<file path="src/rtl/ex_result_stage_pkg.sv">
// rtl/ex_result_stage_pkg.sv - opcode constants and flag-class mapping for the execute result stage
package ex_result_stage_pkg;

    localparam logic [3:0] OP_ADD    = 4'b0000;
    localparam logic [3:0] OP_SUB    = 4'b0001;
    localparam logic [3:0] OP_XOR    = 4'b0010;
    localparam logic [3:0] OP_RED    = 4'b0011;
    localparam logic [3:0] OP_SLL    = 4'b0100;
    localparam logic [3:0] OP_SRA    = 4'b0101;
    localparam logic [3:0] OP_ROR    = 4'b0110;
    localparam logic [3:0] OP_PADDSB = 4'b0111;

    typedef enum logic [1:0] {
        FLAGS_NONE = 2'd0,
        FLAGS_Z    = 2'd1,
        FLAGS_ZVN  = 2'd2
    } flag_class_t;

    function automatic flag_class_t flag_class(input logic [3:0] op);
        case (op)
            OP_ADD, OP_SUB:                 return FLAGS_ZVN;
            OP_XOR, OP_SLL, OP_SRA, OP_ROR: return FLAGS_Z;
            default:                        return FLAGS_NONE;
        endcase
    endfunction

endpackage

</file>
<file path="src/rtl/ex_result_stage_if.sv">
// rtl/ex_result_stage_if.sv - execute-to-memory result handshake and flag outputs
interface ex_result_stage_if #(
    parameter int DW = 16,
    parameter int RW = 4
);
    logic          flush;
    logic          in_valid;
    logic          in_ready;
    logic [3:0]    in_opcode;
    logic [DW-1:0] in_result;
    logic          in_ovfl;
    logic [RW-1:0] in_rd;
    logic          in_wr_en;
    logic          out_valid;
    logic          out_ready;
    logic [DW-1:0] out_result;
    logic [RW-1:0] out_rd;
    logic          out_wr_en;
    logic          flag_z;
    logic          flag_v;
    logic          flag_n;

    modport master (
        output flush, in_valid, in_opcode, in_result, in_ovfl, in_rd, in_wr_en, out_ready,
        input  in_ready, out_valid, out_result, out_rd, out_wr_en, flag_z, flag_v, flag_n
    );

    modport slave (
        input  flush, in_valid, in_opcode, in_result, in_ovfl, in_rd, in_wr_en, out_ready,
        output in_ready, out_valid, out_result, out_rd, out_wr_en, flag_z, flag_v, flag_n
    );
endinterface

</file>
<file path="src/rtl/ex_result_fifo.sv">
// rtl/ex_result_fifo.sv - generic synchronous FIFO with push/pop/flush and occupancy count
module ex_result_fifo #(
    parameter int DEPTH = 2,
    parameter int W     = 21,
    localparam int AW   = $clog2(DEPTH),
    localparam int CW   = AW + 1
) (
    input  logic          clk,
    input  logic          rst,
    input  logic          flush,
    input  logic          push,
    input  logic [W-1:0]  push_data,
    input  logic          pop,
    output logic [W-1:0]  pop_data,
    output logic [CW-1:0] count
);
    logic [W-1:0]  mem [DEPTH];
    logic [AW-1:0] wr_ptr;
    logic [AW-1:0] rd_ptr;
    logic [CW-1:0] cnt;

    // DEPTH is a power of two, so natural pointer overflow gives modulo-DEPTH wrap
    always_ff @(posedge clk) begin
        if (rst || flush) begin
            wr_ptr <= '0;
            rd_ptr <= '0;
            cnt    <= '0;
        end else begin
            if (push) wr_ptr <= wr_ptr + 1'b1;
            if (pop)  rd_ptr <= rd_ptr + 1'b1;
            case ({push, pop})
                2'b10:   cnt <= cnt + 1'b1;
                2'b01:   cnt <= cnt - 1'b1;
                default: cnt <= cnt;
            endcase
        end
    end

    always_ff @(posedge clk) begin
        if (push) mem[wr_ptr] <= push_data;
    end

    assign pop_data = mem[rd_ptr];
    assign count    = cnt;

endmodule

</file>
<file path="src/rtl/ex_result_stage.sv">
// rtl/ex_result_stage.sv - buffers execute results in order and owns the Z/V/N flag register
module ex_result_stage
    import ex_result_stage_pkg::*;
#(
    parameter int DEPTH = 2,
    parameter int DW    = 16,
    parameter int RW    = 4
) (
    input  logic             clk,
    input  logic             rst,
    ex_result_stage_if.slave bus
);
    localparam int W  = DW + RW + 1;
    localparam int CW = $clog2(DEPTH) + 1;

    logic [CW-1:0] count;
    logic [W-1:0]  head;
    logic          out_valid;
    logic          accept;
    logic          pop;
    logic          flag_z_q;
    logic          flag_v_q;
    logic          flag_n_q;
    flag_class_t   fclass;

    // in_ready looks only at registered occupancy so ALU timing never sees out_ready
    assign bus.in_ready = (count < CW'(DEPTH));
    assign out_valid    = (count != '0);
    assign accept       = bus.in_valid & bus.in_ready & ~bus.flush;
    assign pop          = out_valid & bus.out_ready & ~bus.flush;

    ex_result_fifo #(
        .DEPTH (DEPTH),
        .W     (W)
    ) u_fifo (
        .clk       (clk),
        .rst       (rst),
        .flush     (bus.flush),
        .push      (accept),
        .push_data ({bus.in_wr_en, bus.in_rd, bus.in_result}),
        .pop       (pop),
        .pop_data  (head),
        .count     (count)
    );

    assign bus.out_valid  = out_valid;
    assign bus.out_result = out_valid ? head[DW-1:0] : '0;
    assign bus.out_rd     = out_valid ? head[DW+RW-1:DW] : '0;
    assign bus.out_wr_en  = out_valid & head[DW+RW];

    assign fclass = flag_class(bus.in_opcode);

    // Flags follow the accept, not the pop, so they are architecturally ahead of the buffer
    always_ff @(posedge clk) begin
        if (rst) begin
            flag_z_q <= 1'b0;
            flag_v_q <= 1'b0;
            flag_n_q <= 1'b0;
        end else if (accept) begin
            case (fclass)
                FLAGS_ZVN: begin
                    flag_z_q <= (bus.in_result == '0);
                    flag_v_q <= bus.in_ovfl;
                    flag_n_q <= bus.in_result[DW-1];
                end
                FLAGS_Z: flag_z_q <= (bus.in_result == '0);
                default: ;
            endcase
        end
    end

    assign bus.flag_z = flag_z_q;
    assign bus.flag_v = flag_v_q;
    assign bus.flag_n = flag_n_q;

endmodule
</file>
<file path="src/flat_wrapper.sv">
// flat-port wrapper written by rule: the top's interface ports become plain ports
module ex_result_stage_flat import ex_result_stage_pkg::*;
#(
    parameter int DEPTH = 2,
    parameter int DW    = 16,
    parameter int RW    = 4
)
  (clk, rst, bus_flush, bus_in_valid, bus_in_opcode, bus_in_result, bus_in_ovfl, bus_in_rd, bus_in_wr_en, bus_out_ready, bus_in_ready, bus_out_valid, bus_out_result, bus_out_rd, bus_out_wr_en, bus_flag_z, bus_flag_v, bus_flag_n);
  ex_result_stage_if #(.DW(DW), .RW(RW)) bus_i ();
  input  logic clk;
  input  logic rst;
  input wire logic [$bits(bus_i.flush)-1:0] bus_flush;
  input wire logic [$bits(bus_i.in_valid)-1:0] bus_in_valid;
  input wire logic [$bits(bus_i.in_opcode)-1:0] bus_in_opcode;
  input wire logic [$bits(bus_i.in_result)-1:0] bus_in_result;
  input wire logic [$bits(bus_i.in_ovfl)-1:0] bus_in_ovfl;
  input wire logic [$bits(bus_i.in_rd)-1:0] bus_in_rd;
  input wire logic [$bits(bus_i.in_wr_en)-1:0] bus_in_wr_en;
  input wire logic [$bits(bus_i.out_ready)-1:0] bus_out_ready;
  output wire logic [$bits(bus_i.in_ready)-1:0] bus_in_ready;
  output wire logic [$bits(bus_i.out_valid)-1:0] bus_out_valid;
  output wire logic [$bits(bus_i.out_result)-1:0] bus_out_result;
  output wire logic [$bits(bus_i.out_rd)-1:0] bus_out_rd;
  output wire logic [$bits(bus_i.out_wr_en)-1:0] bus_out_wr_en;
  output wire logic [$bits(bus_i.flag_z)-1:0] bus_flag_z;
  output wire logic [$bits(bus_i.flag_v)-1:0] bus_flag_v;
  output wire logic [$bits(bus_i.flag_n)-1:0] bus_flag_n;
  assign bus_i.flush = bus_flush;
  assign bus_i.in_valid = bus_in_valid;
  assign bus_i.in_opcode = bus_in_opcode;
  assign bus_i.in_result = bus_in_result;
  assign bus_i.in_ovfl = bus_in_ovfl;
  assign bus_i.in_rd = bus_in_rd;
  assign bus_i.in_wr_en = bus_in_wr_en;
  assign bus_i.out_ready = bus_out_ready;
  assign bus_in_ready = bus_i.in_ready;
  assign bus_out_valid = bus_i.out_valid;
  assign bus_out_result = bus_i.out_result;
  assign bus_out_rd = bus_i.out_rd;
  assign bus_out_wr_en = bus_i.out_wr_en;
  assign bus_flag_z = bus_i.flag_z;
  assign bus_flag_v = bus_i.flag_v;
  assign bus_flag_n = bus_i.flag_n;
  ex_result_stage #(.DEPTH(DEPTH), .DW(DW), .RW(RW)) u_core (.clk(clk), .rst(rst), .bus(bus_i));
endmodule
</file>
<file path="config.mk">
export PLATFORM = ihp-sg13g2
export DESIGN_NAME = ex_result_stage_flat
export DESIGN_NICKNAME = d
export VERILOG_FILES = /design/src/rtl/ex_result_stage_pkg.sv /design/src/rtl/ex_result_stage_if.sv /design/src/rtl/ex_result_fifo.sv /design/src/rtl/ex_result_stage.sv /design/src/flat_wrapper.sv
export SDC_FILE = /design/constraint.sdc
export NUM_CORES = 1
export LEC_CHECK = 0
export BUFFER_PORTS_ARGS = -buffer_cell sg13g2_buf_2
export CORE_UTILIZATION = 49
export CTS_CLUSTER_SIZE = 8
export DETAILED_ROUTE_END_ITERATION = 10
export PLACE_DENSITY = 0.78
export SYNTH_ARGS = -nofsm -noshare
export SYNTH_HDL_FRONTEND = slang
export SYNTH_SLANG_ARGS = --single-unit
export TNS_END_PERCENT = 50
</file>
<file path="constraint.sdc">
create_clock -name clk -period 0.8 [get_ports clk]
set_input_delay 0.08 -clock clk [delete_from_list [all_inputs] [get_ports clk]]
set_output_delay 0.08 -clock clk [all_outputs]
set_load 0.02 [all_outputs]
</file>
# After elaboration in Yosys (flattened, before gate mapping)
# Memory sizes are Yosys's and may differ from the RTL's. A register that Yosys moved wholly into a read port is not among the register bits.
# Index checks and enable logic that the tools add are counted.
[totals]
n_memories = 1
inputBits = 31
word_cells = 45
ram_bits = 42
reg_bits = 7
[mem_list]
columns = ["memory", "depth", "width", "rd", "rd_ports_with_merged_regs", "write_ports", "line_no", "source"]
rows = [
  ["u_core.u_fifo.mem", 2, 21, 1, 1, 1, "ex_result_fifo.sv:17", "logic [W-1:0] mem [DEPTH];"],
]
[op_classes]
n_eq_ne = 9
mux = 8
magnitude_cmp = 1
n_addsub = 4
bitwise_logic = 6
reduce_logical = 10
[op_table]
columns = ["op", "n"]
rows = [
  ["zero test 16 bit", 1],
  ["2-to-1 mux 16 bit", 1],
  ["== test 4 x 3 -> 1 bit, second input constant", 3],
  ["one-hot mux 2 bit (2 select lines)", 2],
  ["bitwise AND 1 bit", 5],
  ["== test 2 x 1 -> 1 bit, second input constant", 2],
  ["== test 2 bit, second input constant", 2],
  ["== test 4 x 1 -> 1 bit, second input constant", 1],
  ["== test 4 x 2 -> 1 bit, second input constant", 1],
  ["zero test 4 bit", 1],
  ["2-to-1 mux 1 bit", 4],
  ["2-to-1 mux 4 bit", 1],
  ["AND reduction 2 bit", 2],
  ["nonzero test 2 bit", 2],
  ["OR reduction 2 bit", 2],
  ["OR reduction 4 bit", 1],
  ["adder 1 bit, second input constant", 2],
  ["adder 2 x 1 -> 2 bit, second input constant", 1],
  ["< comparator 2 bit, second input constant", 1],
  ["subtractor 2 x 1 -> 2 bit, second input constant", 1],
  ["logical OR 1 bit", 1],
  ["inverter 1 bit", 1],
]

# Logic depth before layout (Yosys ltp)
# Gate-level depths: netlist (run 1).
[logic_depth]
ltp_word = 6
mapped_depth = 5
mapped_depth_nobuf = 4

# By module
# Synthesis (run 1) repeated with hierarchy kept, for this count alone.
[unflattened]
hier_cells = 186
area_unflattened_um2 = 4370.9
[by_module_without_submodules]
columns = ["mod", "area_per_inst_um2", "seq_area_each_um2", "cells_each", "n_inst"]
rows = [
  ["ex_result_fifo", 3746.7, 2302.5, 135, 1],
  ["ex_result_stage", 624.2, 147.0, 51, 1],
]

# Least setup slack after synthesis (run 1)
# Ideal clock, no wire load.
[synth_path]
path_kind = "register to register"
start = "register u_core.u_fifo.cnt[1], in the netlist u_core.u_fifo.count[1]"
end = "memory u_core.u_fifo.mem[0][10]"
arrival_ns = 0.694
setup_time_ns = 0.122
path_slack_ns = -0.015
path_stages_with_launch = 6
cell_sequence = "dfrbpq_1 -> nor2_2 -> nand3b_1 -> buf_1 -> buf_4 -> mux2_1"
[synth_via]
elab_chain_len = 5
[synth_lines]
columns = ["item", "line_no", "source"]
rows = [
  ["start, declared", "ex_result_fifo.sv:20", "logic [CW-1:0] cnt;"],
  ["start signal, assigned", "ex_result_fifo.sv:32", "2'b10: cnt <= cnt + 1'b1;"],
  ["start signal, assigned", "ex_result_fifo.sv:33", "2'b01: cnt <= cnt - 1'b1;"],
  ["start signal, assigned", "ex_result_fifo.sv:34", "default: cnt <= cnt;"],
  ["< comparator 2 bit", "ex_result_stage.sv:27", "assign bus.in_ready = (count < CW'(DEPTH));"],
  ["bitwise AND 1 bit (2 in series)", "ex_result_stage.sv:29", "assign accept = bus.in_valid & bus.in_ready & ~bus.flush;"],
  ["2-to-1 mux 1 bit", "ex_result_fifo.sv:40", "if (push) mem[wr_ptr] <= push_data;"],
  ["2-to-1 mux 1 bit (not written as such)", "ex_result_fifo.sv:40", ""],
  ["end, declared", "ex_result_fifo.sv:17", ""],
]
# No other way between the ends.

# Worst setup path after layout (run 1)
[layout_path]
start = "register u_core.u_fifo.cnt[1], in the netlist u_core.u_fifo.count[1]"
end = "output bus_out_result[8]"
[layout_via]
elab_chain_len = 2
[layout_lines]
columns = ["item", "line_no", "source"]
rows = [
  ["nonzero test 2 bit", "ex_result_stage.sv:28", "assign out_valid = (count != '0);"],
  ["2-to-1 mux 16 bit", "ex_result_stage.sv:47", "assign bus.out_result = out_valid ? head[DW-1:0] : '0;"],
  ["end, declared", "flat_wrapper.sv:22", "output wire logic [$bits(bus_i.out_result)-1:0] bus_out_result;"],
]
# No other way between the ends.

==> results of run 1 <==
==> timing repair <==
| item | in CTS | in global routing |
|---|---|---|
| gates cloned | 0 | 0 |
| resized for setup | 52 | 11 |
| pin swaps | 11 | 6 |
| setup buffers | 7 | 0 |
| setup endpoints to repair | 67 | 71 |
==> worst max-delay path, delay by kind of cell, from the launching register on <==
| kind | cells | cell delay, ps |
|---|---|---|
| buffers and inverters | 4 | 360 |
| AND/OR/NAND/NOR | 1 | 30 |
| AO/OA/AOI/OAI | 1 | 90 |
| flip-flops | 1 | 200 |
==> per-layer routing <==
layer	track usage	up-vias	share of wire	wire length, um
Metal4	0	0	0.012	103
Metal5	0	-	0	0
Metal1	-	990	-	-
Metal3	0.119	18	0.43	3800
Metal2	0.195	826	0.56	4980
==> power by group <==
part           internal [mW]  switching [mW]
Combinational          0.517           0.317
Sequential              3.96           0.170
Clock                  0.451           0.568
==> worst paths after layout <==
kind | endpoint | slack [ps] | from
max | bus_out_result[8] | -210 | u_core.u_fifo.count[1]
min | u_core.u_fifo.mem[0][17] | 40 | bus_in_rd[1]
max reg2reg | u_core.u_fifo.mem[1][14] | -150 | u_core.u_fifo.count[1]
min reg2reg | u_core.u_fifo.mem[1][0] | 320 | u_core.u_fifo.mem[1][0]
==> cell type report <==
cell class,instances,share of cell area
Timing Repair Buffer,96,0.246
Inverter,2,0.00399
Tie cell,50,0.0570
Sequential cell,50,0.385
Clock buffer,10,0.0217
Clock inverter,6,0.00513
Multi-Input combinational cell,142,0.281
==> synthesized netlist by cell type <==
master	n	area, sq um
or4_1	2	29.0
dfrbpq_1	50	2450
nand3_1	4	36.3
buf_4	4	58.1
nor2_2	1	10.9
nor2b_1	5	45.4
mux2_1	45	816
buf_1	8	58.1
o21ai_1	3	27.2
nor4_1	2	21.8
inv_1	2	10.9
nand2b_1	21	191
xor2_1	2	29.0
nor3_1	1	9.07
a21oi_1	23	209
nand2_1	23	167
nor2_1	7	50.8
or2_1	1	9.07
tiehi	1	7.26
nand3b_1	2	25.4
==> stage by stage <==
stage	cells	utilization	power (mW)	TNS [ps]	setup WS, ps
floorplan	256	-	4.56	0	4.61
global placement	333	0.653	4.79	-111	-54.0
detailed placement	333	0.653	4.83	-526	-91.2
CTS	356	0.742	5.95	-8050	-182
global route	356	0.758	6.20	-14390	-270
finish	356	0.758	5.99	-9890	-206
==> kinds of logic after synthesis <==
logic type             Yosys count
XOR/XNOR                         2
AO/OA/AOI/OAI                   26
buffers and inverters           14
AND/OR/NAND/NOR                 69
multiplexers                    45
other                            1
flip-flops                      50
==> registers in the layout (all words and copies together), names as in the netlist, named ones only <==
register and flops:
u_core.u_fifo.rd_ptr 1, u_core.u_fifo.count 2, u_core.bus.flag_n 1, u_core.u_fifo.wr_ptr 1
u_core.u_fifo.mem 42, u_core.bus.flag_v 1, u_core.bus.flag_z 1
==> results by group, run 1 <==
Run status
  – Status: finished with violations
  – Failing checks: negative setup slack

Timing
  – Pins over their fanout limit: 0
  – Worst clock skew: 6.61 ps
  – Tcrit/Tclk final: 1.26
  – Hold Slack: 41.2 ps
  – Final Hold Fails: 0
  – RSZ-0062 raised after global routing: true
  – F_max: 0.994 GHz
  – Setup violators final: 69
  – Max-slew headroom: 0.898
  – Crit path time final: 1010 ps
  – Final WS setup: -206 ps
  – Slew Limit Fails: 0
  – Least-Margin Pin Slew: 255 ps

Clock network
  – Clk slew on worst S/H paths: 50 ps
  – H-tree level count: 3
  – Max Buffers Root-to-Sink: 2
  – TritonCTS clock tree: built
  – Clock Latency Late Sink: 240 ps
  – Root Buffer: buf_4
  – Sink Count: 50
  – Cts hold-fix bufs: 0
  – Cts bufs inserted: 9

Worst setup path
  – Setup CP Type: register to output port
  – Largest fanout on the critical path: 8
  – CP Launch Type: register
  – Worst Path Required: 720 ps
  – CP dominant cell by count: buf_8
  – Crit-path cells: buf_8 > nor2_2 > buf_8 > buf_16 > a21oi_2 > buf_8
  – Slowest stage delay, CP: 200 ps
  – Crit. End Element: output port
  – CP max-delay cell: dfrbpq_2
  – R2R cell count: 6
  – Crit path DAT: 930 ps

GRT
  – Total congestion overflow: 0
  – Number of global-route vias before repair: 2019
  – First-pass GRT wire length: 13300 um
  – Antenna violations before repair: 0
  – Pin count of the biggest net entering global routing: 9
  – All-layer global routing usage: 0.0762

Layout
  – Design area: 0.00637 sq mm
  – Most frequent cells in the layout: tiehi (50), dfrbpq_1 (48), mux2_1 (45), buf_2 (38), buf_8 (32)
  – Commonest non-fill, non-tap cell in the layout: tiehi
  – Antenna fix cells: 0
  – Total Nets Final: 382
  – Filler cell count: 327
  – Layout overhead on the synthesized area: 49.5%
  – Ratio of cells with drive above 1 in the final layout: 0.320
  – Register area: 0.00245 sq mm
  – Area of the multi-input gates: 0.00179 sq mm

Synthesis
  – Yosys reg bits: 50
  – Mean post-synth cell area: 20.6 sq um
  – Mux share of post-synthesis cell area: 0.192
  – Synth cell types: 20
  – Register area share after synthesis: 0.575
  – Post-Syn Area: 0.00426 sq mm
  – Post-synthesis xor/xnor area fraction: 0.00681
  – Syn Inst Count: 207
  – Complex-gate fraction of the synthesized area: 0.0554
  – Post-synthesis simple-gate area fraction: 0.140
  – Main combinational cell family by area after synthesis: multiplexers
  – Synthesis Warnings: 1

Routing
  – DRT iter0 DRCs: 99
  – Routed WL per cell: 25.0 um
  – DR DRC count: 0
  – Vias per cell: 5.15
  – ANT nets after route: 0
  – Detailed-route wire length: 8890 um
  – Via count: 1834
  – DRT Pass-1 Iters: 4

Place
  – Placed inst area: 0.00549 sq mm
  – Placer congestion estimate: 0.527
  – Port-buffer cells: 56
  – Detailed Place HPWL: 6350 um

Die
  – Starting Density: 0.507
  – Io pins: 57
  – Tap Cells: 0
  – Rows: 24
  – Die Area: 0.0164 sq mm
  – Total core area: 0.00840 sq mm
  – Die Y: 128 um
  – Die X: 128 um

Power
  – Peak VDD IR: 6.42 mV
  – Leak: 193 nW
  – Power Density: 940 mW/mm^2

Run
  – Max-Cap Viols: 0

Worst hold path
  – Hold WC Path Type: primary input to register
  – WHS Path Cells: 2
Power figures use the tool's default switching activity.
==> run 2: changes to the inputs <==
ABC_AREA = 1   (was not set)
CORE_UTILIZATION = 50   (was 49)
CTS_CLUSTER_DIAMETER = 100   (was not set)
SYNTH_HIERARCHICAL = 1   (was not set)
==> run 2 against run 1 <==
Effect of this change:
- the flow still finishes with violations (negative setup slack)
- die area grew 4.2%
- sequential cell count did not move
- count of clock-buffer cells in the layout decreased by 1
- register-to-register slack is essentially flat
- clock power is 4% lower
==> results by group, run 2 <==
Routing
  – Wire length on Metal2: 5090 um (was 4980 um)
  – Detailed-route wire length: 8510 um (was 8890 um)
  – DRT iter0 DRCs: 103 (was 99)
  – Metal4 WL: 62 um (was 103 um)
  – Vias per cell: 4.91 (was 5.15)
  – DR DRC count: 0 (unchanged)
  – DRT Pass-1 Iters: 4 (unchanged)
  – Via count: 2046 (was 1834)
  – Routed WL per cell: 20.4 um (was 25.0 um)
  – Metal3 wire len: 3360 um (was 3800 um)
  – ANT nets after route: 0 (unchanged)

Layout
  – Most frequent cells in the layout: buf_2 (51), nand2_1 (50), tiehi (50), dfrbpq_1 (48), o21ai_1 (42) (was tiehi (50), dfrbpq_1 (48), mux2_1 (45), buf_2 (38), buf_8 (32))
  – Max reg flops: 42 (unchanged)
  – Layout overhead on the synthesized area: 34.8% (was 49.5%)
  – Design area: 0.00620 sq mm (was 0.00637 sq mm)
  – Filler cell count: 400 (was 327)
  – Antenna fix cells: 0 (unchanged)
  – Core Util, Final: 0.715 (was 0.758)
  – Top reg by flops: u_core/u_fifo/mem (was u_core.u_fifo.mem)
  – Total Nets Final: 444 (was 382)
  – Commonest non-fill, non-tap cell in the layout: buf_2 (was tiehi)
  – Ratio of cells with drive above 1 in the final layout: 0.281 (was 0.320)

Die
  – Total core area: 0.00867 sq mm (was 0.00840 sq mm)
  – Starting Density: 0.531 (was 0.507)
  – Rows: 24 (unchanged)
  – Tap Cells: 0 (unchanged)
  – Die Area: 0.0171 sq mm (was 0.0164 sq mm)
  – Die X: 131 um (was 128 um)
  – Die Y: 131 um (was 128 um)
  – Io pins: 57 (unchanged)

Synthesis
  – Post-synth top cells: nand2_1 (53), dfrbpq_1 (50), o21ai_1 (42) (was dfrbpq_1 (50), mux2_1 (45), a21oi_1 (23), nand2_1 (23), nand2b_1 (21))
  – Complex-gate fraction of the synthesized area: 0.0927 (was 0.0554)
  – Most common cell in the netlist: nand2_1 (was dfrbpq_1)
  – Yosys reg bits: 50 (unchanged)
  – Dominant cells by area after synthesis: dfrbpq_1 (53%), nand2_1 (8.4%), mux2_1 (8.3%) (was dfrbpq_1 (57%), mux2_1 (19%), a21oi_1 (4.9%))
  – Main combinational cell family by area after synthesis: simple AND/OR/NAND/NOR gates (was multiplexers)
  – Post-Syn Area: 0.00460 sq mm (was 0.00426 sq mm)
  – Syn Inst Count: 270 (was 207)
  – Synth cell types: 22 (was 20)
  – Post-synthesis simple-gate area fraction: 0.185 (was 0.140)
  – Synth area leader: dfrbpq_1 (unchanged)
  – Post-synth top flop: dfrbpq_1 (unchanged)
  – Mean post-synth cell area: 17.0 sq um (was 20.6 sq um)
  – Mux share of post-synthesis cell area: 0.0829 (was 0.192)
  – Register area share after synthesis: 0.533 (was 0.575)
  – Top-area cell type share of the netlist area: 0.533 (was 0.575)
  – Post-synthesis xor/xnor area fraction: 0.00947 (was 0.00681)
  – Synthesis Warnings: 5 (was 1)

Worst setup path
  – CP dominant cell by count: buf_8 (unchanged)
  – CP max-delay cell: dfrbpq_2 (unchanged)
  – Buf/Inv on CP: 2 (was 4)
  – Worst Path Required: 720 ps (about the same)
  – Worst reg-to-reg setup slack: -150 ps (about the same)
  – Crit path DAT: 900 ps (was 930 ps)
  – Crit-path cells: buf_8 > mux2_1 > nor2b_2 > buf_8 (was buf_8 > nor2_2 > buf_8 > buf_16 > a21oi_2 > buf_8)
  – Slowest stage delay, CP: 210 ps (was 200 ps)
  – Largest fanout on the critical path: 8 (unchanged)
  – Setup CP Type: register to output port (unchanged)
  – Crit. End Element: output port (unchanged)
  – CP Launch Type: register (unchanged)
  – Delay-heaviest family, CP: flip-flops (was buffers and inverters)

Power
  – Net Sw Power: 0.996 mW (was 1.06 mW)
  – Gate power share: 0.131 (was 0.139)
  – Internal Pwr Total: 4.73 mW (was 4.93 mW)
  – Power Density: 924 mW/mm^2 (was 940 mW/mm^2)
  – Sequential Power Share: 0.697 (was 0.690)
  – Leak: 200 nW (was 193 nW)
  – Peak VDD IR: 15.2 mV (was 6.42 mV)
  – Sw Share: 0.174 (was 0.176)
  – Total design power: 5.73 mW (was 5.99 mW)
  – Clock Power Share: 0.171 (was 0.170)

Timing
  – Pins over their fanout limit: 0 (unchanged)
  – Worst clock skew: 2.38 ps (was 6.61 ps)
  – F_max: 1.02 GHz (was 0.994 GHz)
  – RSZ-0062 raised after global routing: true (unchanged)
  – Final Hold Fails: 0 (unchanged)
  – Max-slew headroom: 0.896 (was 0.898)
  – Crit path time final: 983 ps (was 1010 ps)
  – Hold Slack: 26.3 ps (was 41.2 ps)
  – Final WS setup: -183 ps (was -206 ps)
  – Least-Margin Pin Slew: 261 ps (was 255 ps)
  – Tcrit/Tclk final: 1.23 (was 1.26)
  – Setup violators final: 72 (was 69)
  – Slew Limit Fails: 0 (unchanged)

Place
  – Worst slack, placed: -79.3 ps (was -91.2 ps)
  – Detailed Place HPWL: 6530 um (was 6350 um)
  – Placed inst area: 0.00562 sq mm (was 0.00549 sq mm)
  – Placer congestion estimate: 0.544 (was 0.527)
  – Port-buffer cells: 56 (unchanged)

Clock network
  – Clk slew on worst S/H paths: 50 ps (about the same)
  – H-tree level count: 3 (unchanged)
  – Root Buffer: buf_4 (unchanged)
  – Clock Latency Late Sink: 230 ps (was 240 ps)
  – Sink Count: 50 (unchanged)
  – Max Buffers Root-to-Sink: 2 (unchanged)
  – TritonCTS clock tree: built (unchanged)
  – Cts bufs inserted: 9 (unchanged)

Run status
  – Failing checks: negative setup slack (unchanged)
  – Status: finished with violations (unchanged)

GRT
  – All-layer global routing usage: 0.0711 (was 0.0762)
  – Number of global-route vias before repair: 2202 (was 2019)
  – Pin count of the biggest net entering global routing: 9 (unchanged)
  – Total congestion overflow: 0 (unchanged)
  – Antenna violations before repair: 0 (unchanged)
  – First-pass GRT wire length: 13700 um (was 13300 um)

Worst hold path
  – Hold WC Path Type: primary input to register (unchanged)

Run
  – Max-Cap Viols: 0 (unchanged)
-- run 2: cell types whose count changed after synthesis, sizes merged, moves of 3 or more --
cell,previous run,this run
nand2b,21,3
xnor2,0,3
nor2b,5,22
mux2,45,21
o21ai,3,42
a21oi,23,5
nand2,23,55
nor2,8,16
inv,2,30
-- run 2: final cells by class --
cell class	count	area [sq um]	share of cell area
inverters	30	165	0.0266
repair buffers	97	1300	0.211
multi-input cells	175	1750	0.282
tie cells	50	363	0.0586
flip-flops and latches	50	2450	0.396
clock inverters	6	32.7	0.00527
clock buffers	9	131	0.0211
-- run 2: power groups by stage --
stage,registers (mW),logic (mW),clock network [mW]
after floorplan,3.99,0.485,0
after global placement,4.02,0.623,0
after detailed placement,4.04,0.650,0
after CTS,3.99,0.683,1.01
after global routing,4.01,0.837,1.11
final,3.99,0.752,0.981
-- run 2: final timing paths --
kind                                 start                  endpoint  cells past startpoint
setup reg to reg    u_core/u_fifo/count[1]  u_core/u_fifo/mem[1][10]                      5
hold reg to reg   u_core/u_fifo/mem[1][18]  u_core/u_fifo/mem[1][18]                      2
setup / recovery                  register        bus_out_result[13]                      4
hold / removal                 bus_in_ovfl         u_core/bus.flag_v                      3
-- run 2: cells by family after synthesis --
family | count (synthesis)
compound gates | 47
flops | 50
simple gates | 104
other cells | 2
mux | 21
xor+xnor | 3
buf+inv | 43
-- run 2: layer usage --
| layer | up-vias | share of wire | GRT usage |
|---|---|---|---|
| Metal4 | 0 | 0.0073 | 0 |
| Metal2 | 886 | 0.60 | 0.190 |
| Metal5 | - | 0 | 0 |
| Metal1 | 1139 | - | - |
| Metal3 | 21 | 0.39 | 0.106 |
-- run 2: worst min-delay path: cells and delay by family --
kind,cells,cell delay (ps)
AND/OR/NAND/NOR,1,40
AO/OA/AOI/OAI,1,50
buffers and inverters,1,60
-- run 2: what timing repair did --
action	4_1_cts	5_1_grt
hold buffers	1	0
endpoints found under the setup margin	70	73
pin swaps	7	4
endpoints found under the hold margin	2	0
setup buffers	3	3
resized for setup	19	24
-- run 2: stage by stage --
step                cells  setup TNS (ps)
CTS                   414           -5980
finish                417           -9130
global route          417          -13600
detailed placement    395            -985
global placement      395            -181
floorplan             318           -4020
==> run 3: changes to the inputs <==
PLACE_DENSITY = 0.77   (was 0.78)
==> run 3 against run 2 <==
Effect of this change:
- the run still ends with negative setup slack unresolved
- critical path depth unchanged
- sequential share of layout area is 0.29 points lower
- critical path type unchanged
- worst setup slack better by 7.1 ps
- utilization is 0.59 points higher
- fmax up 0.73%
- total power grew 0.36%
- largest power group unchanged
- cell area is 0.82% higher
- clock power grew 0.7%
- register-to-register slack better by 40 ps
- non-clock buffer count stayed put
- count of clock-buffer cells in the layout did not move
==> results by group, run 3 (synthesis results as in run 2) <==
Timing
  – Final WS setup: -176 ps (was -183 ps)
  – Slew Limit Fails: 0 (unchanged)
  – Least-Margin Pin Slew: 243 ps (was 261 ps)
  – Hold Slack: 21.4 ps (was 26.3 ps)
  – Worst clock skew: 5.24 ps (was 2.38 ps)
  – Final Hold Fails: 0 (unchanged)
  – F_max: 1.02 GHz (about the same)
  – RSZ-0062 raised after global routing: true (unchanged)
  – Pins over their fanout limit: 0 (unchanged)
  – Setup violators final: 70 (was 72)
  – Max-slew headroom: 0.903 (was 0.896)
  – Tcrit/Tclk final: 1.22 (was 1.23)
  – Crit path time final: 976 ps (was 983 ps)

Worst setup path
  – Reg2reg start: u_core/u_fifo/count[1] (unchanged)
  – Worst reg-to-reg setup slack: -110 ps (was -150 ps)
  – Largest fanout on the critical path: 5 (was 8)
  – Worst Path Required: 720 ps (about the same)
  – Setup CP Type: register to output port (unchanged)
  – R2r endpoint: u_core/u_fifo/mem[0][18] (was u_core/u_fifo/mem[1][10])
  – Crit path DAT: 900 ps (about the same)
  – CP Launch Type: register (unchanged)
  – Crit. End Element: output port (unchanged)
  – R2R cell count: 5 (unchanged)

Routing
  – Metal4 WL: 180 um (was 62 um)
  – DRT iter0 DRCs: 120 (was 103)
  – ANT nets after route: 0 (unchanged)
  – DR DRC count: 0 (unchanged)
  – Metal3 wire len: 3420 um (was 3360 um)
  – DRT Pass-1 Iters: 4 (unchanged)
  – Via count: 2080 (was 2046)
  – Vias per cell: 4.99 (was 4.91)
  – Detailed-route wire length: 8220 um (was 8510 um)
  – Routed WL per cell: 19.7 um (was 20.4 um)
  – Wire length on Metal2: 4620 um (was 5090 um)

Worst hold path
  – WHS Path Cells: 3 (unchanged)
  – Hold Crit Start: bus_in_ovfl (unchanged)
  – Hold WC Path Type: primary input to register (unchanged)
  – Hold Path End: u_core/bus.flag_v (unchanged)

Power
  – Internal Pwr Total: 4.74 mW (was 4.73 mW)
  – Power Density: 920 mW/mm^2 (was 924 mW/mm^2)
  – Net Sw Power: 1.00 mW (was 0.996 mW)
  – Clock Power Share: 0.172 (was 0.171)
  – Gate power share: 0.133 (was 0.131)
  – Peak VDD IR: 9.54 mV (was 15.2 mV)
  – Leak: 197 nW (was 200 nW)
  – Sw Share: 0.175 (was 0.174)
  – Sequential Power Share: 0.695 (was 0.697)

Place
  – Detailed Place HPWL: 6190 um (was 6530 um)
  – Port-buffer cells: 56 (unchanged)
  – Placer congestion estimate: 0.535 (was 0.544)
  – Placed inst area: 0.00557 sq mm (was 0.00562 sq mm)

Layout
  – Filler cell count: 406 (was 400)
  – Max reg flops: 42 (unchanged)
  – Total Nets Final: 444 (unchanged)
  – Most frequent cells in the layout: buf_2 (53), tiehi (50), nand2_1 (48), dfrbpq_1 (47), o21ai_1 (42) (was buf_2 (51), nand2_1 (50), tiehi (50), dfrbpq_1 (48), o21ai_1 (42))
  – Top reg by flops: u_core/u_fifo/mem (unchanged)
  – Design area: 0.00625 sq mm (was 0.00620 sq mm)
  – Ratio of cells with drive above 1 in the final layout: 0.297 (was 0.281)
  – Commonest non-fill, non-tap cell in the layout: buf_2 (unchanged)
  – Antenna fix cells: 0 (unchanged)
  – Layout overhead on the synthesized area: 35.9% (was 34.8%)

Die
  – Io pins: 57 (unchanged)
  – Tap Cells: 0 (unchanged)
  – Die Area: 0.0171 sq mm (unchanged)
  – Die X: 131 um (unchanged)
  – Total core area: 0.00867 sq mm (unchanged)
  – Rows: 24 (unchanged)
  – Starting Density: 0.531 (unchanged)
  – Die Y: 131 um (unchanged)

GRT
  – Antenna violations before repair: 0 (unchanged)
  – All-layer global routing usage: 0.0668 (was 0.0711)
  – First-pass GRT wire length: 12900 um (was 13700 um)
  – Pin count of the biggest net entering global routing: 9 (unchanged)
  – Number of global-route vias before repair: 2169 (was 2202)
  – Total congestion overflow: 0 (unchanged)

Run status
  – Status: finished with violations (unchanged)
  – Failing checks: negative setup slack (unchanged)

Clock network
  – Sink Count: 50 (unchanged)
  – Cts bufs inserted: 9 (unchanged)
  – TritonCTS clock tree: built (unchanged)
  – Max Buffers Root-to-Sink: 2 (unchanged)
  – Clock Latency Late Sink: 240 ps (was 230 ps)
  – H-tree level count: 3 (unchanged)
  – Root Buffer: buf_4 (unchanged)
  – Clk slew on worst S/H paths: 50 ps (about the same)

Run
  – Max-Cap Viols: 0 (unchanged)
## run 3: worst max-delay path, cell delays in order, from the launching register on
cell,delay (ps)
dfrbpq_2,210
buf_4,120
mux2_1,160
nor2b_1,70
buf_2,90
## run 3: metal layers
metal	vias up	part of all wire	GRT usage
Metal4	2	0.022	0
Metal5	-	0.00049	0
Metal2	897	0.56	0.177
Metal1	1140	-	-
Metal3	41	0.42	0.100
## run 3: cell type report
type	count	area (sq um)	area share
clock buffers	9	131	0.0209
clock inverters	6	32.7	0.00523
tie cells	50	363	0.0581
flip-flops and latches	50	2450	0.393
repair buffers	97	1320	0.211
inverters	30	180	0.0288
multi-input cells	175	1770	0.283
## run 3: power by group through the flow
| stage | Combinational (mW) | Clock [mW] | Sequential (mW) |
|---|---|---|---|
| after detailed placement | 0.638 | 0 | 4.03 |
| final | 0.766 | 0.988 | 3.99 |
| after global routing | 0.847 | 1.12 | 4.02 |
| after floorplan | 0.485 | 0 | 3.99 |
| after CTS | 0.691 | 1.03 | 3.99 |
| after global placement | 0.618 | 0 | 4.02 |
## run 3: through the flow
step	power [mW]	util	setup TNS [ps]	setup WS, ps	instances
floorplan	4.48	-	-4020	-101	318
global placement	4.64	0.643	-1040	-61.3	394
detailed placement	4.67	0.643	-1900	-93.5	394
CTS	5.71	0.688	-6920	-198	415
global route	5.98	0.721	-10810	-251	417
finish	5.75	0.721	-6820	-176	417
## run 3: worst max path at each step
stage                                 from                  endpoint  cells past startpoint
finish                            register             bus_out_rd[0]                      4
global route                      register             bus_out_rd[0]                      4
CTS                               register         bus_out_result[4]                      4
detailed placement  u_core/u_fifo/count[1]    u_core/u_fifo/count[1]                      6
global placement    u_core/u_fifo/count[1]    u_core/u_fifo/count[1]                      6
floorplan           u_core/u_fifo/count[1]  u_core/u_fifo/mem[0][11]                      6
## run 3: repair_timing
item                                   4_1_cts  5_1_grt
setup endpoints to repair                   66       72
hold buffers                                 1        0
pin swaps                                   10        4
resized for setup                           28       33
endpoints found under the hold margin        2        0
setup buffers                                5        2
cloned                                       0        0
